--- config.mk ---
export PLATFORM = asap7
export DESIGN_NAME = mult_wb_merge
export DESIGN_NICKNAME = d
export VERILOG_FILES = /design/src/rtl/mult_wb_merge.sv
export SDC_FILE = /design/constraint.sdc
export NUM_CORES = 1
export LEC_CHECK = 0
export BUFFER_PORTS_ARGS = -buffer_cell BUFx4_ASAP7_75t_R
export CORE_MARGIN = 1
export CORE_UTILIZATION = 40
export CORNER = BC
export CTS_CLUSTER_DIAMETER = 30
export DETAILED_ROUTE_END_ITERATION = 8
export GPL_ROUTABILITY_DRIVEN = 0
export PLACE_DENSITY = 0.64
export SLEW_MARGIN = 5
export SYNTH_ARGS = -nofsm -noshare
export SYNTH_HDL_FRONTEND = slang
export SYNTH_SLANG_ARGS = --single-unit
--- constraint.sdc ---
# times in ps, capacitances in fF
create_clock -name clk -period 280 [get_ports clk]
set_input_delay 42 -clock clk [delete_from_list [all_inputs] [get_ports clk]]
set_output_delay 42 -clock clk [all_outputs]
set_load 0.5 [all_outputs]
--- src/rtl/mult_wb_merge.sv ---
`default_nettype none
// ============================================================================
// Module   : mult_wb_merge
// Purpose  : Merges the multiplier result stream with main-pipeline writeback
//            onto the single register-file write port. The main pipeline has
//            priority. Displaced multiply results wait in a small FIFO.
//            A younger main write cancels queued multiply writes that target
//            the same register.
// Options  : MULT_WB_FLAGS_EN - store zero/overflow flags per entry and drive
//            them on rf_zero/rf_overflow with multiply writes.
// Revision : 1.0 - initial release
// ============================================================================
module mult_wb_merge #(
  parameter int DEPTH  = 4,
  parameter int ADDR_W = 5,
  parameter int DATA_W = 32,
  parameter int AFULL  = 2
) (
  input  logic              clk,
  input  logic              rst_n,
  input  logic              regwrite_wb_in,
  input  logic [ADDR_W-1:0] wreg_wb_in,
  input  logic [DATA_W-1:0] wb_data_in,
  input  logic              regwrite_mult_in,
  input  logic [ADDR_W-1:0] wreg_mult_in,
  input  logic [DATA_W-1:0] mult_result_in,
  input  logic              mult_zero_in,
  input  logic              mult_overflow_in,
  input  logic [ADDR_W-1:0] query_reg,
  output logic              rf_we,
  output logic [ADDR_W-1:0] rf_waddr,
  output logic [DATA_W-1:0] rf_wdata,
  output logic              rf_zero,
  output logic              rf_overflow,
  output logic              rf_from_mult,
  output logic              mult_afull,
  output logic              pending_hit,
  output logic              fifo_ovf
);

  localparam int PTR_W = (DEPTH > 1) ? $clog2(DEPTH) : 1;
  localparam int CNT_W = $clog2(DEPTH + 1);
  localparam logic [CNT_W-1:0] c_depth_cnt = CNT_W'(DEPTH);
  localparam logic [CNT_W-1:0] c_afull_cnt = CNT_W'(AFULL);

  // FIFO storage and bookkeeping
  logic [ADDR_W-1:0] r_addr [DEPTH];
  logic [DATA_W-1:0] r_data [DEPTH];
  logic [DEPTH-1:0]  r_valid;
  logic [PTR_W-1:0]  r_rptr;
  logic [PTR_W-1:0]  r_wptr;
  logic [CNT_W-1:0]  r_count;

`ifdef MULT_WB_FLAGS_EN
  logic [DEPTH-1:0]  r_zero_q;
  logic [DEPTH-1:0]  r_ovf_q;
`endif

  logic              w_main_req;
  logic              w_mult_req;
  logic              w_empty;
  logic              w_full;
  logic              w_pop;
  logic              w_push_try;
  logic              w_push;
  logic              w_push_valid;
  logic              w_drop;
  logic [CNT_W-1:0]  w_cnt_nxt;

  // Writes to register 0 are architecturally meaningless and treated as absent
  assign w_main_req   = regwrite_wb_in && (wreg_wb_in != '0);
  assign w_mult_req   = regwrite_mult_in && (wreg_mult_in != '0);
  assign w_empty      = (r_count == '0);
  assign w_full       = (r_count == c_depth_cnt);
  // The head drains only when the main pipeline leaves the port free
  assign w_pop        = !w_main_req && !w_empty;
  // A multiply result is queued whenever it cannot bypass straight to the port
  assign w_push_try   = w_mult_req && (w_main_req || !w_empty);
  assign w_push       = w_push_try && (!w_full || w_pop);
  assign w_drop       = w_push_try && w_full && !w_pop;
  // Same-cycle collision: the multiply is older, so the main write supersedes it
  assign w_push_valid = !(w_main_req && (wreg_mult_in == wreg_wb_in));

  // Next occupancy from this cycle's push/pop pair
  always_comb begin
    w_cnt_nxt = r_count;
    if (w_push && !w_pop) begin
      w_cnt_nxt = r_count + CNT_W'(1);
    end else if (!w_push && w_pop) begin
      w_cnt_nxt = r_count - CNT_W'(1);
    end
  end

  // Pointers, occupancy and per-entry valid bits (kill, pop, then push)
  always_ff @(posedge clk or negedge rst_n) begin
    if (!rst_n) begin
      r_valid <= '0;
      r_rptr  <= '0;
      r_wptr  <= '0;
      r_count <= '0;
    end else begin
      if (w_main_req) begin
        for (int i = 0; i < DEPTH; i++) begin
          if (r_addr[i] == wreg_wb_in) begin
            r_valid[i] <= 1'b0;
          end
        end
      end
      if (w_pop) begin
        r_valid[r_rptr] <= 1'b0;
        r_rptr          <= r_rptr + PTR_W'(1);
      end
      // Push last so a full-FIFO pop+push into the same slot keeps the new entry
      if (w_push) begin
        r_valid[r_wptr] <= w_push_valid;
        r_wptr          <= r_wptr + PTR_W'(1);
      end
      r_count <= w_cnt_nxt;
    end
  end

  // Entry payload; contents are qualified by r_valid so no reset is needed
  always_ff @(posedge clk) begin
    if (w_push) begin
      r_addr[r_wptr] <= wreg_mult_in;
      r_data[r_wptr] <= mult_result_in;
`ifdef MULT_WB_FLAGS_EN
      r_zero_q[r_wptr] <= mult_zero_in;
      r_ovf_q[r_wptr]  <= mult_overflow_in;
`endif
    end
  end

  // Register-file port arbitration: main, then FIFO head, then bypass
  always_ff @(posedge clk or negedge rst_n) begin
    if (!rst_n) begin
      rf_we        <= 1'b0;
      rf_waddr     <= '0;
      rf_wdata     <= '0;
      rf_from_mult <= 1'b0;
      mult_afull   <= 1'b0;
      fifo_ovf     <= 1'b0;
`ifdef MULT_WB_FLAGS_EN
      rf_zero      <= 1'b0;
      rf_overflow  <= 1'b0;
`endif
    end else begin
      rf_we        <= 1'b0;
      rf_from_mult <= 1'b0;
`ifdef MULT_WB_FLAGS_EN
      rf_zero      <= 1'b0;
      rf_overflow  <= 1'b0;
`endif
      if (w_main_req) begin
        rf_we    <= 1'b1;
        rf_waddr <= wreg_wb_in;
        rf_wdata <= wb_data_in;
      end else if (w_pop) begin
        // A killed head still consumes its slot but produces an idle cycle
        if (r_valid[r_rptr]) begin
          rf_we        <= 1'b1;
          rf_waddr     <= r_addr[r_rptr];
          rf_wdata     <= r_data[r_rptr];
          rf_from_mult <= 1'b1;
`ifdef MULT_WB_FLAGS_EN
          rf_zero      <= r_zero_q[r_rptr];
          rf_overflow  <= r_ovf_q[r_rptr];
`endif
        end
      end else if (w_mult_req) begin
        rf_we        <= 1'b1;
        rf_waddr     <= wreg_mult_in;
        rf_wdata     <= mult_result_in;
        rf_from_mult <= 1'b1;
`ifdef MULT_WB_FLAGS_EN
        rf_zero      <= mult_zero_in;
        rf_overflow  <= mult_overflow_in;
`endif
      end
      mult_afull <= (w_cnt_nxt >= c_afull_cnt);
      fifo_ovf   <= fifo_ovf | w_drop;
    end
  end

`ifndef MULT_WB_FLAGS_EN
  logic w_unused_flags;
  assign w_unused_flags = mult_zero_in ^ mult_overflow_in;
  assign rf_zero        = 1'b0;
  assign rf_overflow    = 1'b0;
`endif

  // Hazard lookup: queued entries that survive this cycle's kill
  always_comb begin
    pending_hit = 1'b0;
    for (int i = 0; i < DEPTH; i++) begin
      if (r_valid[i] && (r_addr[i] == query_reg) &&
          !(w_main_req && (r_addr[i] == wreg_wb_in))) begin
        pending_hit = 1'b1;
      end
    end
    if (query_reg == '0) begin
      pending_hit = 1'b0;
    end
  end

endmodule
`default_nettype wire

* Yosys cells after proc, flatten, opt, wreduce, memory -nomap -nowiden *
Memories as Yosys holds them, arrays and structs flattened.
Cells that the tools add are included.

operators by class
  add/sub/neg operators = 4
  order comparisons = 5
  equality and inequality tests = 11
  multiplexer cells = 36
  bitwise gates (word level) = 3
  reductions and logical operators = 42

operators by type and width
  operator               count
  $mux W32               4
  $eq A5 B5 Y1           9
  $logic_and A1 B1 Y1    24
  $mux W5                4
  $mux W1                19
  $mux W4                3
  $logic_not A1 Y1       10
  $reduce_bool A5 Y1     2
  $lt A2 B3 Y1 const B   2
  $mux W3                2
  $logic_not A5 Y1       1
  $add A2 B1 Y2 const B  2
  $and A4 B4 Y4          1
  $bwmux W4              1
  $demux W1 S2           2
  $ge A2 B1 Y1 const B   2
  $not A4 Y4             1
  $add A3 B1 Y3 const B  1
  $eq A3 B3 Y1 const B   1
  $ge A3 B2 Y1 const B   1
  $logic_not A3 Y1       1
  $ne A3 B2 Y1 const B   1
  $reduce_bool A3 Y1     1
  $sub A3 B1 Y3 const B  1
  4 further kinds        5

storage, ports and cells
  register bits = 52
  RAM bits = 148
  bits of input ports = 85
  output and inout bits = 44
  word-level logic and storage cells = 113
  memories kept = 2

memories
  name    depth  bits a word  rd ports  clocked after Yosys merged registers in  write ports  RTL line  RTL
  r_data  4      32           1         0                                        1            48        logic [DATA_W-1:0] r_data [DEPTH];
  r_addr  4      5            5         0                                        1            47        logic [ADDR_W-1:0] r_addr [DEPTH];

* Depth between registers and ports, before layout *
Gate-level depths: netlist of the first run.

  word-level depth = 11
  mapped depth = 10
  mapped depth without buffers = 5

* Worst setup path before layout of the first run *
OpenSTA, ideal clock, no wires.

  path kind = input-to-reg
  from = input port wreg_wb_in[0]
  to = memory r_addr[0][0]
  setup time = 15.0 ps
  data arrival time = 229.8 ps
  required time = 265.0 ps
  path slack = 35.1 ps
  cell stages on the path = 10
  path buffers = 5
  cells stage by stage = BUFx3 OR5x1 BUFx3 AND4x2 OR5x1 BUFx2 BUFx6f BUFx12f NAND2x1 OA21x2

between the ends
  cells in the longest elaborated chain, start to end = 8
  elaborated cells on any way between the ends = 10
  classes of those cells = mux: 2; reduce/logical: 8

RTL lines
  item                             RTL line  RTL
  from (decl)                      22        input logic [ADDR_W-1:0] wreg_wb_in,
  $reduce_bool A5 Y1 *             71        assign w_main_req = regwrite_wb_in && (wreg_wb_in != '0);
  $logic_and A1 B1 Y1 *            71
  $logic_not A1 Y1                 76        assign w_pop = !w_main_req && !w_empty;
  $logic_and A1 B1 Y1              76
  $logic_or A1 B1 Y1               79        assign w_push = w_push_try && (!w_full || w_pop);
  $logic_and A1 B1 Y1 *            79
  $mux W1 *                        124       if (w_push) begin
  $mux W1 (not written as such) *  125       r_addr[r_wptr] <= wreg_mult_in;
  to (decl)                        47

Every way passes the cells marked *; elsewhere a longest branch is shown, timed or not.

==> flow_metrics.py, run 1 <==
metrics = {
    "global_routing": {
        "vias_in_the_first_global_route": 10185,
        "globalRouteOverflowTotal": 0,
        "globalRouteTotalUtil_pct": 8.976,
        "grt_first_pass_wirelength_um": 5411,
        "grt_max_degree": 65,
    },
    "setup_path": {
        "cp.depth": 6,
        "worst_path_largest_cell_delay_ps": 41,
        "critical_path.n_buffers_inverters": 1,
        "cp_data_arrival_time_ps": 239,
        "cp-endpoint": "pending_hit",
        "critical_path.max_fanout": 2,
        "crit_start": "r_addr[1][0]",
        "endpoint_kind": "output port",
        "crit_family": "compound AO/OA/AOI/OAI gates",
        "r2r.worst_path.cells": 6,
        "worst-r2r-setup-slack_ps": 26,
        "reg_to_reg_critical_path_startpoint": "r_count[1]",
        "startpoint_type": "flop",
        "critical_path.cell_chain": "XNOR2x2, OR5x1, OA21x2, AO32x1, OA21x2, BUFx6f",
        "crit_required_ps": 238,
        "r2r-end": "r_data[2][23]",
        "worst_path_max_delay_cell": "DFFHQNx1_ASAP7_75t_R",
        "worstSetupPathType": "reg2out",
        "crit_top_cell": "OA21x2_ASAP7_75t_R",
    },
    "die": {
        "design.portCount": 129,
        "design.core.area_um2": 383.2,
        "die-height_um": 21.78,
        "die_area_um2": 474.3,
        "die_width_um": 21.78,
        "rows": 72,
        "start_util_pct": 40.84,
    },
    "power_and_ir_drop": {
        "vdd.ir_drop.worst_uv": 11070,
        "p_switching_uw": 2389,
        "switching_share_pct": 34.29,
        "cellPowerDensity_nw_per_um2": 37910,
        "total_power_uw": 6967,
        "pwr-share-clk_pct": 13.1,
        "p_int_uw": 4578,
        "p_leak_uw": 0.1136,
        "combPwrFrac_pct": 53.2,
        "power.share.sequential_pct": 33.7,
    },
    "cts": {
        "number_of_h_tree_branching_levels": 4,
        "tritoncts_num_sinks": 200,
        "clk_transition_reported_paths_ps": 16,
        "insertion_delay_ps": 65,
        "ctsLongestPathBuffers": 2,
        "buffer_type_at_the_clock_tree_root": "BUFx4_ASAP7_75t_R",
        "tritoncts": "built",
        "cts_buffers": 17,
    },
    "sta": {
        "report.final.setup_viol": 1,
        "report.final.hold_viol_count": 0,
        "max-slew-margin-rel_pct": 61.58,
        "post-route-min-period_ps": 280.9,
        "worst_clock_skew_ps": 4.356,
        "tightest_slew_ps": 123.0,
        "fin_crit_sh_pct": 100.3,
        "achievable-frequency_mhz": 3559,
        "grt_setup_unrepaired": "true",
        "finalWorstSetupSlack_ps": -0.9467,
        "maxSlewViolCount": 0,
    },
    "finish": {
        "fin_cells": 1557,
        "drive_above_1_share_pct": 45.44,
        "nets": 1485,
        "layout-area-overhead-vs-synth_pct": 17.43,
        "postLayoutCellArea_um2": 183.8,
        "n_fill_cell": 1985,
        "antennaDiodeCount": 0,
    },
    "drt": {
        "postRouteAntennaNets": 0,
        "route.vias.total": 11129,
        "iteration_0_drc_count_of_the_detailed_router": 182,
        "remaining_drc_errors": 0,
        "wl_per_cell_um": 2.257,
        "drt-pass1-iter-count": 4,
        "via_per_inst": 7.148,
        "wirelength_um": 3514,
    },
    "placed_design": {
        "place_worst_setup_slack_ps": 13.98,
        "detailed_place.area_um2": 171.8,
        "io_buffers": 124,
        "hpwl_detailed_um": 2286,
        "post-place-cells": 1444,
    },
    "logic_synthesis": {
        "yosys_warnings": 1,
        "synth_top_area_share_pct": 27.58,
        "yosysTopAreaCell": "DFFHQNx1_ASAP7_75t_R",
        "synth.top_cells.by_area": "DFFHQNx1_ASAP7_75t_R 28%, DFFASRHQNx1_ASAP7_75t_R 13%, NAND2x1_ASAP7_75t_R 9.0%, OA21x2_ASAP7_75t_R 7.8%, OA211x2_ASAP7_75t_R 5.4%",
        "postSynthAreaPerCell_um2": 0.1328,
        "synth.ff_latch_count": 200,
        "post_synthesis_sequential_area_ratio_pct": 40.18,
        "syn_area_um2": 156.5,
        "post_syn_instances": 1178,
        "synthDistinctLibCells": 40,
    },
    "status": {
        "outcome": "finished, violations left",
        "violations": "setup timing",
    },
    "run": {
        "max_cap_viol_count": 0,
    },
    "worst_hold_path": {
        "worst_hold_check_path_type": "in2reg",
    },
}
==> repair_timing <==
action / 4_1_cts / 5_1_grt
endpoints found under the hold margin: 190 / 3
pin swaps: 9 / 5
gates resized for setup: 10 / 0
setup buffers: 11 / 0
hold buffers: 68 / 2
endpoints found under the setup margin: 1 / 1
==> power groups by stage <==
stage | sequential [uW] | clock (uW) | combinational, uW
2_1_floorplan | 2340 | 0 | 3130
3_3_place_gp | 2400 | 0 | 3610
3_5_place_dp | 2400 | 0 | 3630
4_1_cts | 2350 | 922 | 3720
5_1_grt | 2380 | 951 | 3870
6_report | 2350 | 912 | 3700
==> how the worst min path moves through the flow <==
stage	cells past startpoint	endpoint	slack (ps)	startpoint
final	4	rf_wdata[26]	6	wb_data_in[26]
after global routing	4	rf_wdata[27]	1	wb_data_in[27]
after CTS	2	r_addr[3][1]	0.3	wreg_mult_in[1]
after detailed placement	1	fifo_ovf	38	fifo_ovf
after global placement	1	fifo_ovf	37	fifo_ovf
after floorplan	0	fifo_ovf	25	rst_n
==> area by class of cell <==
type	count	area, um^2	share of cell area, %
Clock buffer	25	4.884	2.658
Tap cell	144	4.199	2.285
Tie cell	54	2.362	1.285
Clock inverter	7	0.8456	0.4602
Inverter	126	5.540	3.015
Sequential cell	200	62.99	34.27
Multi-Input combinational cell	754	79.81	43.43
Timing Repair Buffer	247	23.14	12.59
==> cells in the mapped netlist, drive strengths merged <==
cell type,n
NAND2,161
DFFHQN,148
INV,126
OA21,119
BUF,96
AO21,83
AND2,77
OA211,73
OR3,73
DFFASRHQN,52
AOI22,36
OAI21,31
XNOR2,26
XOR2,25
OR5,10
NOR2,8
AND4,5
AND5,5
AOI211,5
OR2,5
AO221,2
OR4,2
AND3,1
AO211,1
AO32,1
AOI21,1
AOI221,1
NAND3,1
OA31,1
OAI22,1
TIEHI,1
TIELO,1
==> cell families (layout without fill, tap and decap cells) <==
family	count (synthesis)	after routing	synth area share, %
AO/OA/AOI/OAI	355	355	25.12
XOR/XNOR	51	51	5.227
buffers and inverters	222	405	8.823
flip-flops	200	200	40.18
other	2	54	0.05590
AND/OR/NAND/NOR	348	348	20.60
==> cell usage in the layout, fill, tap and decap left out, types with 5 or more instances in the layout <==
| cell | synthesis | routed |
|---|---|---|
| OA211x2_ASAP7_75t_R | 73 | 73 |
| BUFx2_ASAP7_75t_R | 71 | 71 |
| AND5x1_ASAP7_75t_R | 5 | 5 |
| AND2x4_ASAP7_75t_R | 20 | 20 |
| OR3x1_ASAP7_75t_R | 73 | 73 |
| BUFx10_ASAP7_75t_R | 0 | 16 |
| BUFx3_ASAP7_75t_R | 15 | 41 |
| DFFASRHQNx1_ASAP7_75t_R | 52 | 52 |
| OR5x1_ASAP7_75t_R | 10 | 8 |
| OR2x2_ASAP7_75t_R | 5 | 5 |
| OAI21x1_ASAP7_75t_R | 31 | 31 |
| NAND2x1_ASAP7_75t_R | 161 | 161 |
| OA21x2_ASAP7_75t_R | 119 | 119 |
| AOI211x1_ASAP7_75t_R | 5 | 5 |
| AO21x2_ASAP7_75t_R | 22 | 22 |
| BUFx4_ASAP7_75t_R | 0 | 125 |
| DFFHQNx2_ASAP7_75t_R | 0 | 8 |
| TIEHIx1_ASAP7_75t_R | 1 | 52 |
| XNOR2x2_ASAP7_75t_R | 26 | 26 |
| AOI22x1_ASAP7_75t_R | 36 | 36 |
| AO21x1_ASAP7_75t_R | 61 | 61 |
| INVx1_ASAP7_75t_R | 124 | 124 |
| DFFHQNx1_ASAP7_75t_R | 148 | 140 |
| AND2x2_ASAP7_75t_R | 57 | 57 |
| BUFx6f_ASAP7_75t_R | 6 | 13 |
| XOR2x2_ASAP7_75t_R | 25 | 25 |
| NOR2x1_ASAP7_75t_R | 8 | 7 |
==> tightest hold or removal path, stage by stage <==
cell                 delay [ps]
BUFx2_ASAP7_75t_R            10
BUFx4_ASAP7_75t_R            17
AOI22x1_ASAP7_75t_R           8
OAI21x1_ASAP7_75t_R           7
==> per-stage QoR <==
step,TNS [ps],util (%),hold slack [ps]
after global placement,0,44.84,37.36
after CTS,-4.736,47.92,0.2755
after detailed placement,0,44.84,37.75
after global routing,-8.634,47.96,1.308
after floorplan,0,-,25.10
final,-0.9467,47.96,5.526
==> sequential cells by signal, indices dropped and copies added, names as in the netlist <==
register,flops
fifo_ovf,1
mult_afull,1
r_addr,20
r_count,3
r_data,128
r_rptr,2
r_valid,4
r_wptr,2
rf_from_mult,1
rf_waddr,5
rf_wdata,32
rf_we,1
==> per-layer routing <==
metal | vias to the layer above | track usage (%) | routed length, um
M1 | 4325 | - | -
M2 | 6173 | 21.60 | 1493
M3 | 539 | 17.82 | 1678
M4 | 92 | 2.201 | 253
M5 | 0 | 2.109 | 89
M6 | 0 | 0 | 0
M7 | - | 0 | 0
(Power assumes the default switching activity.)
==> run 2, diff against run 1 <==
--- a/config.mk
+++ b/config.mk
@@ -5,14 +5,14 @@
 export SDC_FILE = /design/constraint.sdc
 export NUM_CORES = 1
 export LEC_CHECK = 0
-export BUFFER_PORTS_ARGS = -buffer_cell BUFx4_ASAP7_75t_R
 export CORE_MARGIN = 1
 export CORE_UTILIZATION = 40
 export CORNER = BC
 export CTS_CLUSTER_DIAMETER = 30
 export DETAILED_ROUTE_END_ITERATION = 8
+export DONT_BUFFER_PORTS = 1
 export GPL_ROUTABILITY_DRIVEN = 0
-export PLACE_DENSITY = 0.64
+export PLACE_DENSITY = 0.61
 export SLEW_MARGIN = 5
 export SYNTH_ARGS = -nofsm -noshare
 export SYNTH_HDL_FRONTEND = slang
==> flow_metrics.py, run 2 (synthesized netlist as in run 1, its figures left out) <==
metrics = {
    "setup_path": {
        "critical_path.cell_chain": "XNOR2x2, OR5x1, OA21x2, AO32x1, OA21x2",
        "r2r-end": "rf_wdata[11]",
        "startpoint_type": "flop",
        "worst-r2r-setup-slack_ps": 12,
        "crit_top_cell": "OA21x2_ASAP7_75t_R",
        "endpoint_kind": "output port",
        "crit_required_ps": 238,
        "r2r.worst_path.cells": 9,
        "worst_path_max_delay_cell": "DFFHQNx1_ASAP7_75t_R",
        "cp_data_arrival_time_ps": 232,
        "critical_path.n_buffers_inverters": 0,
        "worst_path_largest_cell_delay_ps": 46,
        "reg_to_reg_critical_path_startpoint": "r_rptr[0]",
        "worstSetupPathType": "reg2out",
        "critical_path.max_fanout": 3,
        "crit_family": "compound AO/OA/AOI/OAI gates",
    },
    "sta": {
        "worst_clock_skew_ps": 5.366,
        "post-route-min-period_ps": 274.1,
        "tightest_slew_ps": 201.2,
        "report.final.hold_viol_count": 0,
        "fin_setup_tns_ps": 0,
        "whs_ps": 3.876,
        "achievable-frequency_mhz": 3648,
        "max-slew-margin-rel_pct": 37.12,
        "report.final.setup_viol": 0,
        "maxSlewViolCount": 0,
        "grt_setup_unrepaired": "true",
        "fin_crit_sh_pct": 97.91,
    },
    "die": {
        "rows": 72,
        "design.core.area_um2": 383.2,
        "die_width_um": 21.78,
        "die_area_um2": 474.3,
        "start_util_pct": 40.84,
        "die-height_um": 21.78,
        "design.portCount": 129,
    },
    "drt": {
        "iteration_0_drc_count_of_the_detailed_router": 214,
        "remaining_drc_errors": 0,
        "drt-pass1-iter-count": 3,
        "wl_per_cell_um": 2.314,
        "wirelength_um": 3672,
        "m3_length_um": 1801,
        "wl_m4_um": 295,
        "postRouteAntennaNets": 0,
        "via_per_inst": 7.130,
        "highest_routed_metal_layer": "M5",
        "route.vias.total": 11316,
        "route.layer.m2.wl_um": 1482,
    },
    "worst_hold_path": {
        "end_of_the_worst_hold_path": "rf_waddr[1]",
        "whs_path_depth": 4,
        "worst_hold_check_path_type": "in2reg",
        "worst_hold_startpoint": "wreg_wb_in[1]",
    },
    "cts": {
        "ctsLongestPathBuffers": 2,
        "cts_buffers": 17,
        "insertion_delay_ps": 66,
        "clk_transition_reported_paths_ps": 19,
        "tritoncts": "built",
        "number_of_h_tree_branching_levels": 4,
        "buffer_type_at_the_clock_tree_root": "BUFx4_ASAP7_75t_R",
        "tritoncts_num_sinks": 200,
    },
    "global_routing": {
        "globalRouteOverflowTotal": 0,
        "grt_first_pass_wirelength_um": 5625,
        "grt_max_degree": 60,
        "vias_in_the_first_global_route": 10402,
        "globalRouteTotalUtil_pct": 9.405,
    },
    "run": {
        "max_cap_viol_count": 0,
    },
    "finish": {
        "mostFrequentLayoutCell": "BUFx2_ASAP7_75t_R",
        "reg_top3": "r_data (128), rf_wdata (32), r_addr (20)",
        "largest_register_ffs": 128,
        "most-common-layout-cells": "220 x BUFx2_ASAP7_75t_R, 161 x NAND2x1_ASAP7_75t_R, 141 x DFFHQNx1_ASAP7_75t_R, 124 x INVx1_ASAP7_75t_R, 119 x OA21x2_ASAP7_75t_R",
        "layout-area-overhead-vs-synth_pct": 16.59,
        "post-route-util_pct": 47.62,
        "antennaDiodeCount": 0,
        "postLayoutCellArea_um2": 182.5,
        "regMostFlops": "r_data",
        "nets": 1515,
        "drive_above_1_share_pct": 46.50,
        "fin_cells": 1587,
    },
    "placed_design": {
        "detailed_place.area_um2": 159.3,
        "io_buffers": 0,
        "hpwl_detailed_um": 2262,
        "post-place-cells": 1322,
    },
    "power_and_ir_drop": {
        "cellPowerDensity_nw_per_um2": 38710,
        "p_leak_uw": 0.1105,
        "vdd.ir_drop.worst_uv": 9168,
    },
    "status": {
        "outcome": "finished clean",
    },
}
## run 2: where the power goes
part           switching [uW]  internal (uW)  leakage, uW
sequential                356           2010       0.0284
clock                     449            396      0.00451
combinational            1680           2180       0.0777
## run 2: how the worst max path moves through the flow
stage / from / slack [ps] / depth (start not counted) / to
2_1_floorplan: wreg_wb_in[0] / 35 / 10 / r_addr[0][0]
3_3_place_gp: wreg_wb_in[2] / 26 / 6 / r_data[2][3]
3_5_place_dp: wreg_wb_in[2] / 26 / 6 / r_data[2][3]
4_1_cts: r_addr[2][1] / 0.5 / 5 / pending_hit
5_1_grt: r_addr[2][1] / -1 / 5 / pending_hit
6_report: r_addr[1][1] / 6 / 5 / pending_hit
## run 2: cell type report
cell class	instances	area [um^2]
multi-input combinational	754	79.81
tap	144	4.199
clock buffer	19	3.616
fill	1973	200.7
sequential	200	62.97
inverter	126	5.540
tie	54	2.362
timing repair buffer	277	21.74
clock inverter	13	2.216
## run 2: layer usage
| metal | GRT usage (%) | vias up |
|---|---|---|
| M1 | - | 4385 |
| M2 | 21.71 | 6300 |
| M3 | 19.31 | 545 |
| M4 | 2.624 | 86 |
| M5 | 2.059 | 0 |
| M6 | 0 | 0 |
| M7 | 0 | - |
## run 2: worst min-delay path, stage by stage
cell and delay, ps:
BUFx2_ASAP7_75t_R 12, NAND2x1_ASAP7_75t_R 8, OA21x2_ASAP7_75t_R 14, AOI22x1_ASAP7_75t_R 7
## run 2: through the flow
stage	power, uW	setup WS [ps]
after floorplan	5473	35.14
after global placement	5759	26.25
after detailed placement	5779	26.15
after CTS	7026	0.5453
after global routing	7315	-1.189
final	7062	5.863
## run 2: timing repair
action                     CTS  global route
hold buffers               217             2
pin swaps                    0             1
setup endpoints to repair    1             1
gates resized for setup      3             4
setup buffers                0            14
hold endpoints to repair   240             2
